**src/rtl/lcd_msg_buffer.sv**
```systemverilog
// lcd_msg_buffer: writable character buffer that drives the LCD driver's
// flattened text bus (char 0 in the most-significant byte).
// Supports byte-addressed writes with ack/err pulses, a multi-cycle
// clear-to-spaces sequence and a dirty flag for the display path.
// Optional feature macro: LCD_SCROLL_EN (timed horizontal scroll).
module lcd_msg_buffer #(
  parameter int NUM_CHARS  = 28,
  parameter int ADDR_W     = 5,
  parameter int SCROLL_DIV = 12500000
) (
  input  logic                   clk_i,
  input  logic                   clrn_i,
  input  logic                   wr_en_i,
  input  logic [ADDR_W-1:0]      wr_addr_i,
  input  logic [7:0]             wr_data_i,
  output logic                   wr_ack_o,
  output logic                   wr_err_o,
  input  logic                   clr_i,
  output logic                   busy_o,
  output logic                   dirty_o,
  input  logic                   dirty_clr_i,
  input  logic                   scroll_en_i,
  output logic [NUM_CHARS*8-1:0] disp_data_o
);

  typedef enum logic {
    ST_IDLE,
    ST_CLEAR
  } state_e;

  state_e state_q, state_d;

  logic [7:0]        charBuf_q [NUM_CHARS];
  logic [7:0]        charBuf_d [NUM_CHARS];
  logic [ADDR_W-1:0] clrPtr_q, clrPtr_d;
  logic              wrAck_q, wrErr_q;
  logic              dirty_q, dirty_d;

  logic              busy;
  logic              clrLast;
  logic              clrDone;
  logic              addrOk;
  logic              wrAccept;
  logic              wrReject;

  // State register; reset abandons any clear in progress.
  always_ff @(posedge clk_i or negedge clrn_i) begin
    if (!clrn_i) begin
      state_q <= ST_IDLE;
    end else begin
      state_q <= state_d;
    end
  end

  // Next state: a clear starts from idle and ends after the last index.
  always_comb begin
    state_d = state_q;
    case (state_q)
      ST_IDLE:  if (clr_i)   state_d = ST_CLEAR;
      ST_CLEAR: if (clrLast) state_d = ST_IDLE;
      default:  state_d = ST_IDLE;
    endcase
  end

  // Decoded controls: busy, clear completion and write acceptance.
  always_comb begin
    busy     = (state_q == ST_CLEAR);
    clrLast  = busy && (clrPtr_q == ADDR_W'(NUM_CHARS - 1));
    clrDone  = clrLast;
    addrOk   = ({1'b0, wr_addr_i} < (ADDR_W + 1)'(NUM_CHARS));
    wrAccept = wr_en_i && !busy && !clr_i && addrOk;
    wrReject = wr_en_i && !wrAccept;
  end

  assign busy_o   = busy;
  assign wr_ack_o = wrAck_q;
  assign wr_err_o = wrErr_q;
  assign dirty_o  = dirty_q;

  // Clear pointer walks 0..NUM_CHARS-1 while busy and parks at 0 otherwise.
  always_comb begin
    clrPtr_d = '0;
    if (busy && !clrLast) begin
      clrPtr_d = clrPtr_q + 1'b1;
    end
  end

  // Buffer update: the clear sweep and accepted writes never overlap.
  always_comb begin
    charBuf_d = charBuf_q;
    for (int i = 0; i < NUM_CHARS; i++) begin
      if (busy && (clrPtr_q == ADDR_W'(i))) begin
        charBuf_d[i] = 8'h20;
      end else if (wrAccept && (wr_addr_i == ADDR_W'(i))) begin
        charBuf_d[i] = wr_data_i;
      end
    end
  end

  // Dirty flag: a set event beats a simultaneous dirty_clr.
  always_comb begin
    dirty_d = dirty_q;
    if (wrAccept || clrDone) begin
      dirty_d = 1'b1;
    end else if (dirty_clr_i) begin
      dirty_d = 1'b0;
    end
  end

  // Datapath registers: buffer, clear pointer, pulses and dirty flag.
  always_ff @(posedge clk_i or negedge clrn_i) begin
    if (!clrn_i) begin
      charBuf_q <= '{default: 8'h20};
      clrPtr_q  <= '0;
      wrAck_q   <= 1'b0;
      wrErr_q   <= 1'b0;
      dirty_q   <= 1'b0;
    end else begin
      charBuf_q <= charBuf_d;
      clrPtr_q  <= clrPtr_d;
      wrAck_q   <= wrAccept;
      wrErr_q   <= wrReject;
      dirty_q   <= dirty_d;
    end
  end

`ifdef LCD_SCROLL_EN
  localparam int DIV_W = (SCROLL_DIV > 1) ? $clog2(SCROLL_DIV) : 1;

  logic [DIV_W-1:0]  div_q, div_d;
  logic [ADDR_W-1:0] offset_q, offset_d;

  // Scroll timing: clear completion rewinds, otherwise advance while enabled.
  always_comb begin
    div_d    = div_q;
    offset_d = offset_q;
    if (clrDone) begin
      div_d    = '0;
      offset_d = '0;
    end else if (scroll_en_i) begin
      if (div_q == DIV_W'(SCROLL_DIV - 1)) begin
        div_d    = '0;
        offset_d = (offset_q == ADDR_W'(NUM_CHARS - 1)) ? '0 : offset_q + 1'b1;
      end else begin
        div_d = div_q + 1'b1;
      end
    end
  end

  // Scroll divider and offset registers.
  always_ff @(posedge clk_i or negedge clrn_i) begin
    if (!clrn_i) begin
      div_q    <= '0;
      offset_q <= '0;
    end else begin
      div_q    <= div_d;
      offset_q <= offset_d;
    end
  end

  // Display slot j shows buffer char (j + offset) mod NUM_CHARS.
  always_comb begin
    int sel;
    disp_data_o = '0;
    for (int j = 0; j < NUM_CHARS; j++) begin
      sel = j + int'(offset_q);
      if (sel >= NUM_CHARS) begin
        sel = sel - NUM_CHARS;
      end
      for (int i = 0; i < NUM_CHARS; i++) begin
        if (sel == i) begin
          disp_data_o[8*(NUM_CHARS-j)-1 -: 8] = charBuf_q[i];
        end
      end
    end
  end
`else
  logic unused_scroll;
  assign unused_scroll = scroll_en_i ^ (SCROLL_DIV == 0);

  // Without scrolling the buffer maps straight onto the display bus.
  always_comb begin
    disp_data_o = '0;
    for (int j = 0; j < NUM_CHARS; j++) begin
      disp_data_o[8*(NUM_CHARS-j)-1 -: 8] = charBuf_q[j];
    end
  end
`endif

endmodule

```
**config.mk**
```make
export PLATFORM = ihp-sg13g2
export DESIGN_NAME = lcd_msg_buffer
export DESIGN_NICKNAME = d
export VERILOG_FILES = /design/src/rtl/lcd_msg_buffer.sv
export SDC_FILE = /design/constraint.sdc
export NUM_CORES = 1
export LEC_CHECK = 0
export BUFFER_PORTS_ARGS = -buffer_cell sg13g2_buf_1
export CAP_MARGIN = 20
export CORE_MARGIN = 25
export CORE_UTILIZATION = 40
export CTS_BUF_LIST = sg13g2_buf_2
export DETAILED_ROUTE_END_ITERATION = 8
export GPL_TIMING_DRIVEN = 0
export PLACE_DENSITY_LB_ADDON = 0.08
export SLEW_MARGIN = 20
export SYNTH_ARGS = -nofsm -noshare
export SYNTH_HDL_FRONTEND = slang
export SYNTH_SLANG_ARGS = --single-unit
export TNS_END_PERCENT = 10
```
**constraint.sdc**
```tcl
create_clock -name clk_i -period 1.9 [get_ports clk_i]
set_clock_uncertainty 0.15 [all_clocks]
set_input_delay 0.19 -clock clk_i [delete_from_list [all_inputs] [get_ports clk_i]]
set_output_delay 0.19 -clock clk_i [all_outputs]
set_load 0.01 [all_outputs]
```
==> results of run 1 <==
flip-flops by register name, summed over array words and instances (netlist names):
| register | flops |
|---|---|
| clrPtr_q | 5 |
| wr_err_o | 1 |
| wr_ack_o | 1 |
| dirty_o | 1 |
| busy_o | 1 |
| disp_data_o | 224 |
kinds of logic after synthesis:
family,after synthesis,share of synthesized area (%)
AO/OA/AOI/OAI,213,10.3
AND/OR/NAND/NOR,455,20.8
flip-flops,233,59.1
buffers and inverters,207,8.16
multiplexers,17,1.60
XOR/XNOR,1,0.0752
final timing paths:
| kind | cells after the start | to |
|---|---|---|
| max | 9 | wr_err_o |
| min reg2reg | 2 | disp_data_o[126] |
| min | 6 | disp_data_o[10] |
| min in group asynchronous | 3 | disp_data_o[32] |
| max in group asynchronous | 5 | disp_data_o[115] |
| max reg2reg | 7 | disp_data_o[133] |
power by group:
group / switching (mW) / internal [mW]
clock network: 1.31 / 0.872
logic: 1.34 / 0.773
registers: 0.204 / 7.64
Yosys cell counts:
library cell	instances	area, um^2
or2_1	10	90.7
nand2_1	275	2000
nor3_1	9	81.6
a21o_1	1	12.7
nor4_1	2	21.8
buf_8	7	165
a221oi_1	6	87.1
nor3_2	3	49.0
nor2b_2	1	12.7
buf_2	15	136
dfrbpq_1	233	11400
and4_1	1	14.5
a22oi_1	8	86.8
o21ai_1	98	889
nor4_2	25	544
buf_1	57	414
nand4_1	12	131
nor2_1	29	210
nand3_1	21	191
a21oi_1	100	907
xnor2_1	1	14.5
nand3b_1	5	63.5
and2_1	7	63.5
nor2b_1	15	136
inv_1	110	599
or4_1	8	116
mux2_1	17	308
nand2_2	1	10.9
nand2b_1	31	281
buf_4	18	261
critical path, cell delays in order:
cell           delay [ps]
dlygate4sd3_1         380
buf_2                 110
buf_4                  80
buf_1                 170
nand3_1                70
dlygate4sd3_1         380
nand3_1               240
and2_1                150
dlygate4sd3_1         370
layout make-up:
class / count / area [um^2]
multi-input combinational: 686 / 6340
inverter: 110 / 599
fill: 2881 / 24200
timing repair buffer: 353 / 2790
clock inverter: 21 / 123
sequential: 233 / 11400
buffer: 97 / 976
clock buffer: 81 / 735
layout by cell type (no fill, tap or decap), drive strengths merged:
master       synthesis  layout
a21o                 1       1
a21oi              100     100
a221oi               6       6
a22oi                8       8
and2                 7       7
and4                 1       1
buf                 97     509
dfrbpq             233     233
dlygate4sd3          0      22
inv                110     131
mux2                17      17
nand2              276     276
nand2b              31      31
nand3               21      21
nand3b               5       5
nand4               12      12
nor2                29      29
nor2b               16      16
nor3                12      12
nor4                27      27
o21ai               98      98
or2                 10      10
or4                  8       8
xnor2                1       1
per-stage QoR:
step,util (%),cells
2_1_floorplan,-,1126
4_1_cts,48.6,1580
3_3_place_gp,44.5,1357
5_1_grt,48.7,1581
3_5_place_dp,46.0,1453
6_report,48.7,1581
layer usage:
| metal | vias to the layer above | share of wire, % | routed length (um) | track usage (%) |
|---|---|---|---|---|
| Metal5 | - | 0.12 | 69 | 0 |
| Metal4 | 4 | 2.3 | 1290 | 0.213 |
| Metal3 | 168 | 48 | 26600 | 17.0 |
| Metal2 | 4465 | 49 | 27400 | 22.7 |
| Metal1 | 4700 | - | - | - |
timing repair:
item                                   CTS  global route
pin swaps                                1             3
endpoints found under the hold margin   31             0
hold buffers                            22             0
setup buffers                            3             1
setup endpoints to repair                2            48
resized for setup                        0             6
==> results.sh, run 1 <==
export IMPL_ioPinCount=247
export IMPL_grtUsageTotal_pct=9.84
export IMPL_numCtsBuffers=76
export IMPL_hp_start="clr_i"
export IMPL_cts_root_buf="buf_2"
export IMPL_fin_crit_ps=1920
export IMPL_syn_to_final_growth_pct=19.0
export IMPL_first_pass_iters=5
export IMPL_routabilityCongestion=0.549
export IMPL_yosysWarningCount=1
export IMPL_status="complete, but fails checks"
export IMPL_design_power_total_mw=12.1
export IMPL_rsz0062_at_grt="false"
export IMPL_hold_ws_ps=59.2
export IMPL_setup_worst_path_start="wr_addr_i[3]"
export IMPL_final_hold_viol_count=0
export IMPL_drt_iter0_drc=492
export IMPL_htree_num_levels=4
export IMPL_grt_pass1_vias=9835
export IMPL_die_area_um2=72700
export IMPL_synth_seq_area_share_pct=59.1
export IMPL_cp_required_ps=2120
export IMPL_clock_path_buffers=3
export IMPL_synthCells=1126
export IMPL_die_w_um=270
export IMPL_tightest_slew_ps=586
export IMPL_leakagePower_nw=1580
export IMPL_maxSlewViolCount=0
export IMPL_period_share_pct=101
export IMPL_power_density_nw_per_um2=528
export IMPL_cts_tree="done"
export IMPL_viasPerCell=5.91
export IMPL_drtAntennaViolNets=0
export IMPL_placed_cell_area_um2=21700
export IMPL_antenna_found_initial=1
export IMPL_start_kind="input port"
export IMPL_dp_final_hpwl_mm=42.9
export IMPL_tapCellCount=0
export IMPL_synth_area_um2=19300
export IMPL_start_util_pct=40.9
export IMPL_grt_max_degree=17
export IMPL_fin_nets=1576
export IMPL_drt_wl_total_mm=55.3
export IMPL_setup_tns_ps=-20.8
export IMPL_r2r_slack_ps=110
export IMPL_drive_gt1_share_pct=10.4
export IMPL_numPortBuffers=231
export IMPL_setup_viol=1
export IMPL_rows=57
export IMPL_slew_headroom_pct=76.6
export IMPL_ys_ff_latch=233
export IMPL_grt_pass1_wl_mm=79.0
export IMPL_pre_cts_slack_ps=-50.1
export IMPL_end_kind="flip-flop"
export IMPL_drv_fanout=1
export IMPL_grt_overflow_total=0
export IMPL_r2r_start="busy_o"
export IMPL_clk_pin_slew_ps=60
export IMPL_setup_ws_ps=-20.8
export IMPL_violations="fanout limit, setup timing"
export IMPL_drc_errors=0
export IMPL_numClockSinks=233
export IMPL_max_freq_mhz=521
export IMPL_path_class="input port to flip-flop"
export IMPL_drv_cap=0
export IMPL_diodes=0
export IMPL_synth_cell_type_count=30
export IMPL_worst_path_max_fanout=8
export IMPL_clock_latency_ps=500
export IMPL_syn_area_per_cell_um2=17.1
export IMPL_stdcell_area_um2=23000
export IMPL_core_um2=47200
export IMPL_die_y_um=270
export IMPL_peakVddDrop_v=0.00748
export IMPL_num_vias=9337
export IMPL_hold_path_class="input port to flip-flop"
export IMPL_post_drt_wl_per_cell_um=35.0
export IMPL_arrival_ps=2140
export IMPL_synthesis_nets=1145
(Power assumes the default switching activity.)
==> inputs of run 2 (changes only) <==
--- a/config.mk
+++ b/config.mk
@@ -5,10 +5,11 @@
 export SDC_FILE = /design/constraint.sdc
 export NUM_CORES = 1
 export LEC_CHECK = 0
+export ABC_AREA = 1
 export BUFFER_PORTS_ARGS = -buffer_cell sg13g2_buf_1
 export CAP_MARGIN = 20
 export CORE_MARGIN = 25
-export CORE_UTILIZATION = 40
+export CORE_UTILIZATION = 31
 export CTS_BUF_LIST = sg13g2_buf_2
 export DETAILED_ROUTE_END_ITERATION = 8
 export GPL_TIMING_DRIVEN = 0
==> run 2 against run 1 <==
  * Largest cell class unchanged
  * Combinational power is 42% lower
  * The flow finishes with violations (fanout limit)
  * Routed wire length is 16% higher
  * Non-clock buffer count is 17 higher
  * Via count is 6.9% higher
  * Power is 14% lower
  * Synthesized cell count is 7.2% higher
  * Flip-flop and latch count stayed put
  * Area after synthesis is 3.3% higher
  * Global-route usage is 0.82 points lower
  * First-iteration DRC count is 0.61% lower
  * Worst setup slack better by 62 ps
==> results.sh, run 2 <==
export IMPL_slew_headroom_pct=83.2
export IMPL_synthCells=1207
export IMPL_die_area_um2=92200
export IMPL_grt_max_degree=17
export IMPL_grt_pass1_vias=10700
export IMPL_dp_final_hpwl_mm=49.9
export IMPL_grt_pass1_wl_mm=91.4
export IMPL_setup_viol=0
export IMPL_worst_path_max_fanout=8
export IMPL_holdPathEnd="disp_data_o[6]"
export IMPL_ys_ff_latch=233
export IMPL_antenna_found_initial=1
export IMPL_arrival_ps=2080
export IMPL_cp_required_ps=2120
export IMPL_stdcell_area_um2=23600
export IMPL_routabilityCongestion=0.524
export IMPL_synth_area_top_cells="dfrbpq_1, nand3_1, nand2_1"
export IMPL_tightest_slew_ps=422
export IMPL_synth_seq_area_share_pct=57.2
export IMPL_leakagePower_nw=2530
export IMPL_fin_crit_ps=1860
export IMPL_rows=66
export IMPL_rr_endpoint="disp_data_o[20]"
export IMPL_synthFlopType="dfrbpq_1"
export IMPL_rsz0062_at_grt="false"
export IMPL_synth_top_area_share_pct=57.2
export IMPL_peakVddDrop_v=0.0116
export IMPL_grt_use_metal3_pct=15.5
export IMPL_whs_path_depth=4
export IMPL_drive_gt1_share_pct=13.3
export IMPL_drt_iter0_drc=489
export IMPL_drtAntennaViolNets=0
export IMPL_ioPinCount=247
export IMPL_num_vias=9982
export IMPL_end_kind="flip-flop"
export IMPL_first_pass_iters=5
export IMPL_hp_start="wr_data_i[6]"
export IMPL_grtUsageTotal_pct=9.02
export IMPL_maxSlewViolCount=0
export IMPL_numCtsBuffers=77
export IMPL_grt_busiest_layer="Metal2"
export IMPL_synth_cell_type_count=22
export IMPL_die_y_um=304
export IMPL_path_class="input port to flip-flop"
export IMPL_start_kind="input port"
export IMPL_yosysMostFrequentCell="nand3_1"
export IMPL_syn_area_per_cell_um2=16.5
export IMPL_n_fill_cell=4186
export IMPL_post_drt_wl_per_cell_um=38.4
export IMPL_layout_common_cells="nand3_1, buf_1, nand2_1"
export IMPL_grtUsagemetal4_pct=0
export IMPL_fin_nets=1666
export IMPL_cts_root_buf="buf_2"
export IMPL_r2r_start="busy_o"
export IMPL_start_util_pct=31.6
export IMPL_die_w_um=304
export IMPL_numClockSinks=233
export IMPL_max_freq_mhz=538
export IMPL_synthesis_nets=1226
export IMPL_clock_latency_ps=510
export IMPL_drt_wl_total_mm=64.3
export IMPL_core_um2=63100
export IMPL_synth_area_leader_cell="dfrbpq_1"
export IMPL_period_share_pct=97.8
export IMPL_viasPerCell=5.97
export IMPL_final_hold_viol_count=0
export IMPL_cts_tree="done"
export IMPL_tapCellCount=0
export IMPL_status="complete, but fails checks"
export IMPL_r2r_slack_ps=110
export IMPL_syn_to_final_growth_pct=18.4
export IMPL_hold_path_class="input port to flip-flop"
export IMPL_numPortBuffers=235
export IMPL_violations="fanout limit"
export IMPL_synth_area_um2=19900
export IMPL_htree_num_levels=4
export IMPL_metal2_usage_pct=21.1
export IMPL_drv_fanout=1
export IMPL_setup_tns_ps=0
export IMPL_layout_commonest_cell="nand3_1"
export IMPL_placed_cell_area_um2=22400
export IMPL_netlist_top_cells_count="nand3_1, nand2_1, dfrbpq_1"
export IMPL_power_density_nw_per_um2=441
export IMPL_yosysWarningCount=1
export IMPL_clk_pin_slew_ps=60
export IMPL_clock_path_buffers=3
export IMPL_worst_r2r_cell_count=8
export IMPL_drc_errors=0
export IMPL_grt_overflow_total=0
export IMPL_diodes=0
export IMPL_drv_cap=0
export IMPL_largest_reg_flops=224
==> run 2: changes by cell type after synthesis, moves of 29 or more <==
cell     previous run  this run
a21oi_1           100         2
nand3_1            21       387
buf_1              57        28
o21ai_1            98         1
inv_1             110        40
nand2_1           275       322
==> run 2: kinds of logic (layout without fill, tap and decap cells) <==
family / Yosys count / count (layout) / share of synthesized area, %
and+or+nand+nor: 818 / 818 / 34.9
DFF: 233 / 233 / 57.2
AOI/OAI and AO/OA: 4 / 4 / 0.209
buffers and inverters: 152 / 618 / 7.70
==> run 2: area by class of cell <==
| cell class | count | area [um^2] | area share (%) |
|---|---|---|---|
| clock buffers | 81 | 735 | 3.11 |
| repair buffers | 361 | 2800 | 11.8 |
| multi-input cells | 822 | 7000 | 29.6 |
| inverters | 46 | 272 | 1.15 |
| clock inverters | 24 | 132 | 0.561 |
| flip-flops and latches | 233 | 11400 | 48.3 |
| plain buffers | 106 | 1260 | 5.35 |
==> run 2: how the worst max path moves through the flow <==
stage	endpoint	slack, ps	startpoint
6_report	disp_data_o[166]	40	wr_addr_i[4]
5_1_grt	disp_data_o[21]	10	busy_o
4_1_cts	disp_data_o[190]	90	busy_o
3_5_place_dp	disp_data_o[166]	-90	clr_i
3_3_place_gp	disp_data_o[69]	-4780	clrn_i
2_1_floorplan	disp_data_o[160]	750	busy_o
==> run 2: repair_timing <==
item / CTS / global route
cloned: 0 / 0
endpoints found under the hold margin: 142 / 5
gates resized for setup: 1 / 2
pin swaps: 1 / 1
hold buffers: 18 / 1
setup buffers: 2 / 0
endpoints found under the setup margin: 16 / 5
==> run 2: power by group <==
part	switching [mW]	total, mW	internal (mW)
clock	1.38	2.26	0.873
combinational	0.872	1.24	0.371
sequential	0.0714	6.91	6.84
==> run 2: critical path, cell delays in order <==
cell           delay, ps
dlygate4sd3_1        390
buf_2                110
inv_1                 60
buf_4                110
buf_1                170
buf_4                170
buf_1                270
nand3_1              300
buf_2                190
nand3_1               50
nand2_1               60
==> run 2: routing by layer <==
layer / wire length [um] / up-vias
Metal1: - / 5050
Metal2: 32500 / 4800
Metal3: 30800 / 130
Metal4: 1040 / 2
Metal5: 14 / -
==> run 2: through the flow <==
stage,utilization [%],hold slack (ps),worst slack (ps),instances,power [mW]
floorplan,-,120,748,1207,7.67
global placement,34.3,128,-4780,1442,8.28
detailed placement,35.5,131,-89.9,1547,8.25
CTS,37.4,8.37,87.1,1672,10.4
global route,37.4,36.9,13.0,1673,10.8
finish,37.4,122,41.7,1673,10.4
==> inputs of run 3 (changes only) <==
--- a/config.mk
+++ b/config.mk
@@ -13,6 +13,7 @@
 export CTS_BUF_LIST = sg13g2_buf_2
 export DETAILED_ROUTE_END_ITERATION = 8
 export GPL_TIMING_DRIVEN = 0
+export MAX_ROUTING_LAYER = Metal4
 export PLACE_DENSITY_LB_ADDON = 0.08
 export SLEW_MARGIN = 20
 export SYNTH_ARGS = -nofsm -noshare
==> run 3 against run 2 <==
  * The flow still finishes with violations (fanout limit)
  * Via count fell by 0.81%
  * Sequential power barely moved
  * Worst setup slack improved by 45 ps
  * Design area barely moved
  * First-iteration DRC count rose by 12%
  * Power fell by 0.12%
  * Sequential share of layout area barely moved
  * Cell count barely moved
  * Count of clock-buffer cells in the layout did not move
  * Fmax rose by 2.5%
  * Critical path type unchanged
==> results.sh, run 3 (synthesized netlist as in run 2, its figures left out) <==
export IMPL_first_pass_iters=5
export IMPL_n_fill_cell=4186
export IMPL_htree_num_levels=4
export IMPL_num_vias=9901
export IMPL_crit_end="disp_data_o[164]"
export IMPL_grt_use_metal3_pct=15.5
export IMPL_drt_iter0_drc=549
export IMPL_power_switching_mw=2.31
export IMPL_worst_r2r_cell_count=8
export IMPL_syn_to_final_growth_pct=18.4
export IMPL_dp_cells=1547
export IMPL_viasPerCell=5.91
export IMPL_r2r_start="busy_o"
export IMPL_internal_power_mw=8.09
export IMPL_fin_nets=1666
export IMPL_die_w_um=304
export IMPL_grt_max_degree=17
export IMPL_clk_pin_slew_ps=60
export IMPL_die_area_um2=92200
export IMPL_drive_gt1_share_pct=13.3
export IMPL_numClockSinks=233
export IMPL_rr_endpoint="disp_data_o[17]"
export IMPL_drv_cap=0
export IMPL_violations="fanout limit"
export IMPL_p_seq_share_pct=66.5
export IMPL_grtUsagemetal4_pct=0.0733
export IMPL_layout_commonest_cell="nand3_1"
export IMPL_pre_cts_slack_ps=-89.9
export IMPL_post_layout_nonfiller_instances=1674
export IMPL_rsz0062_at_grt="false"
export IMPL_start_util_pct=31.6
export IMPL_maxSlewViolCount=0
export IMPL_setup_worst_path_start="wr_addr_i[4]"
export IMPL_hold_path_class="input port to flip-flop"
export IMPL_status="complete, but fails checks"
export IMPL_clock_path_buffers=3
export IMPL_die_y_um=304
export IMPL_numPortBuffers=235
export IMPL_fin_crit_ps=1810
export IMPL_path_class="input port to flip-flop"
export IMPL_final_hold_viol_count=0
export IMPL_largest_reg_flops=224
export IMPL_tapCellCount=0
export IMPL_routabilityCongestion=0.652
export IMPL_r2r_slack_ps=120
export IMPL_seqCellArea_um2=11400
export IMPL_multi_input_area_um2=7000
export IMPL_worst_path_max_fanout=8
export IMPL_combPwrFrac_pct=11.9
export IMPL_metal2_usage_pct=21.1
export IMPL_peakVddDrop_v=0.0118
export IMPL_p_clk_share_pct=21.6
export IMPL_end_kind="flip-flop"
export IMPL_max_freq_mhz=552
export IMPL_clock_latency_ps=510
export IMPL_power_density_nw_per_um2=440
export IMPL_grt_pass1_vias=10800
export IMPL_core_um2=63100
export IMPL_setup_viol=0
export IMPL_grt_overflow_total=0
export IMPL_dp_final_hpwl_mm=49.9
export IMPL_grt_busiest_layer="Metal2"
export IMPL_cts_tree="done"
export IMPL_cp_required_ps=2120
export IMPL_whs_path_depth=4
export IMPL_layout_common_cells="nand3_1, buf_1, nand2_1"
export IMPL_arrival_ps=2030
export IMPL_tightest_slew_ps=419
export IMPL_switching_share_pct=22.2
export IMPL_cts_root_buf="buf_2"
export IMPL_period_share_pct=95.4
export IMPL_rows=66
export IMPL_grt_pass1_wl_mm=91.6
export IMPL_drc_errors=0
export IMPL_post_drt_wl_per_cell_um=38.4
export IMPL_design_power_total_mw=10.4
export IMPL_numCtsBuffers=77
export IMPL_placed_cell_area_um2=22400
export IMPL_antenna_found_initial=1
export IMPL_start_kind="input port"
export IMPL_fin_util_pct=37.4
export IMPL_ioPinCount=247
export IMPL_drv_fanout=1
export IMPL_leakagePower_nw=2530
export IMPL_stdcell_area_um2=23600
export IMPL_slew_headroom_pct=83.3
export IMPL_hold_ws_ps=130
export IMPL_drt_wl_total_mm=64.3
export IMPL_setup_ws_ps=87.0
export IMPL_setup_tns_ps=0
export IMPL_grtUsageTotal_pct=12.5
export IMPL_drtAntennaViolNets=0
[run 3: layout make-up]
cell class / count / area share [%]
clock buffers: 81 / 3.11
diodes: 1 / 0.0230
flip-flops and latches: 233 / 48.3
plain buffers: 106 / 5.35
multi-input cells: 822 / 29.6
repair buffers: 361 / 11.8
clock inverters: 24 / 0.561
inverters: 46 / 1.15
[run 3: layer usage]
| layer | share of wire, % | vias up | wire, um |
|---|---|---|---|
| Metal3 | 48 | 91 | 30600 |
| Metal5 | 0 | - | 0 |
| Metal4 | 1.1 | 0 | 706 |
| Metal1 | - | 5051 | - |
| Metal2 | 51 | 4759 | 33000 |
[run 3: critical path, cell delays in order]
cell           delay, ps
dlygate4sd3_1        390
buf_2                110
inv_1                 60
buf_4                110
buf_1                170
buf_4                170
buf_1                250
nand3_1              280
buf_2                190
nand3_1               60
nand2_1               60
[run 3: worst min path at each step]
stage,endpoint,from
floorplan,disp_data_o[93],disp_data_o[93]
CTS,disp_data_o[102],wr_addr_i[0]
global route,disp_data_o[7],wr_data_i[7]
global placement,disp_data_o[68],disp_data_o[68]
detailed placement,disp_data_o[194],disp_data_o[194]
finish,disp_data_o[7],wr_data_i[7]
[run 3: timing repair]
| action | in CTS | in global routing |
|---|---|---|
| gates resized for setup | 1 | 2 |
| pin swaps | 1 | 1 |
| hold buffers | 18 | 1 |
| setup buffers | 2 | 0 |
| setup endpoints to repair | 16 | 3 |
| endpoints found under the hold margin | 142 | 5 |
[run 3: power groups by stage]
stage / combinational, mW / sequential, mW / clock, mW
floorplan: 0.628 / 7.04 / 0
global placement: 1.14 / 7.14 / 0
detailed placement: 1.22 / 7.02 / 0
CTS: 1.25 / 6.91 / 2.25
global route: 1.36 / 6.91 / 2.50
finish: 1.24 / 6.91 / 2.25
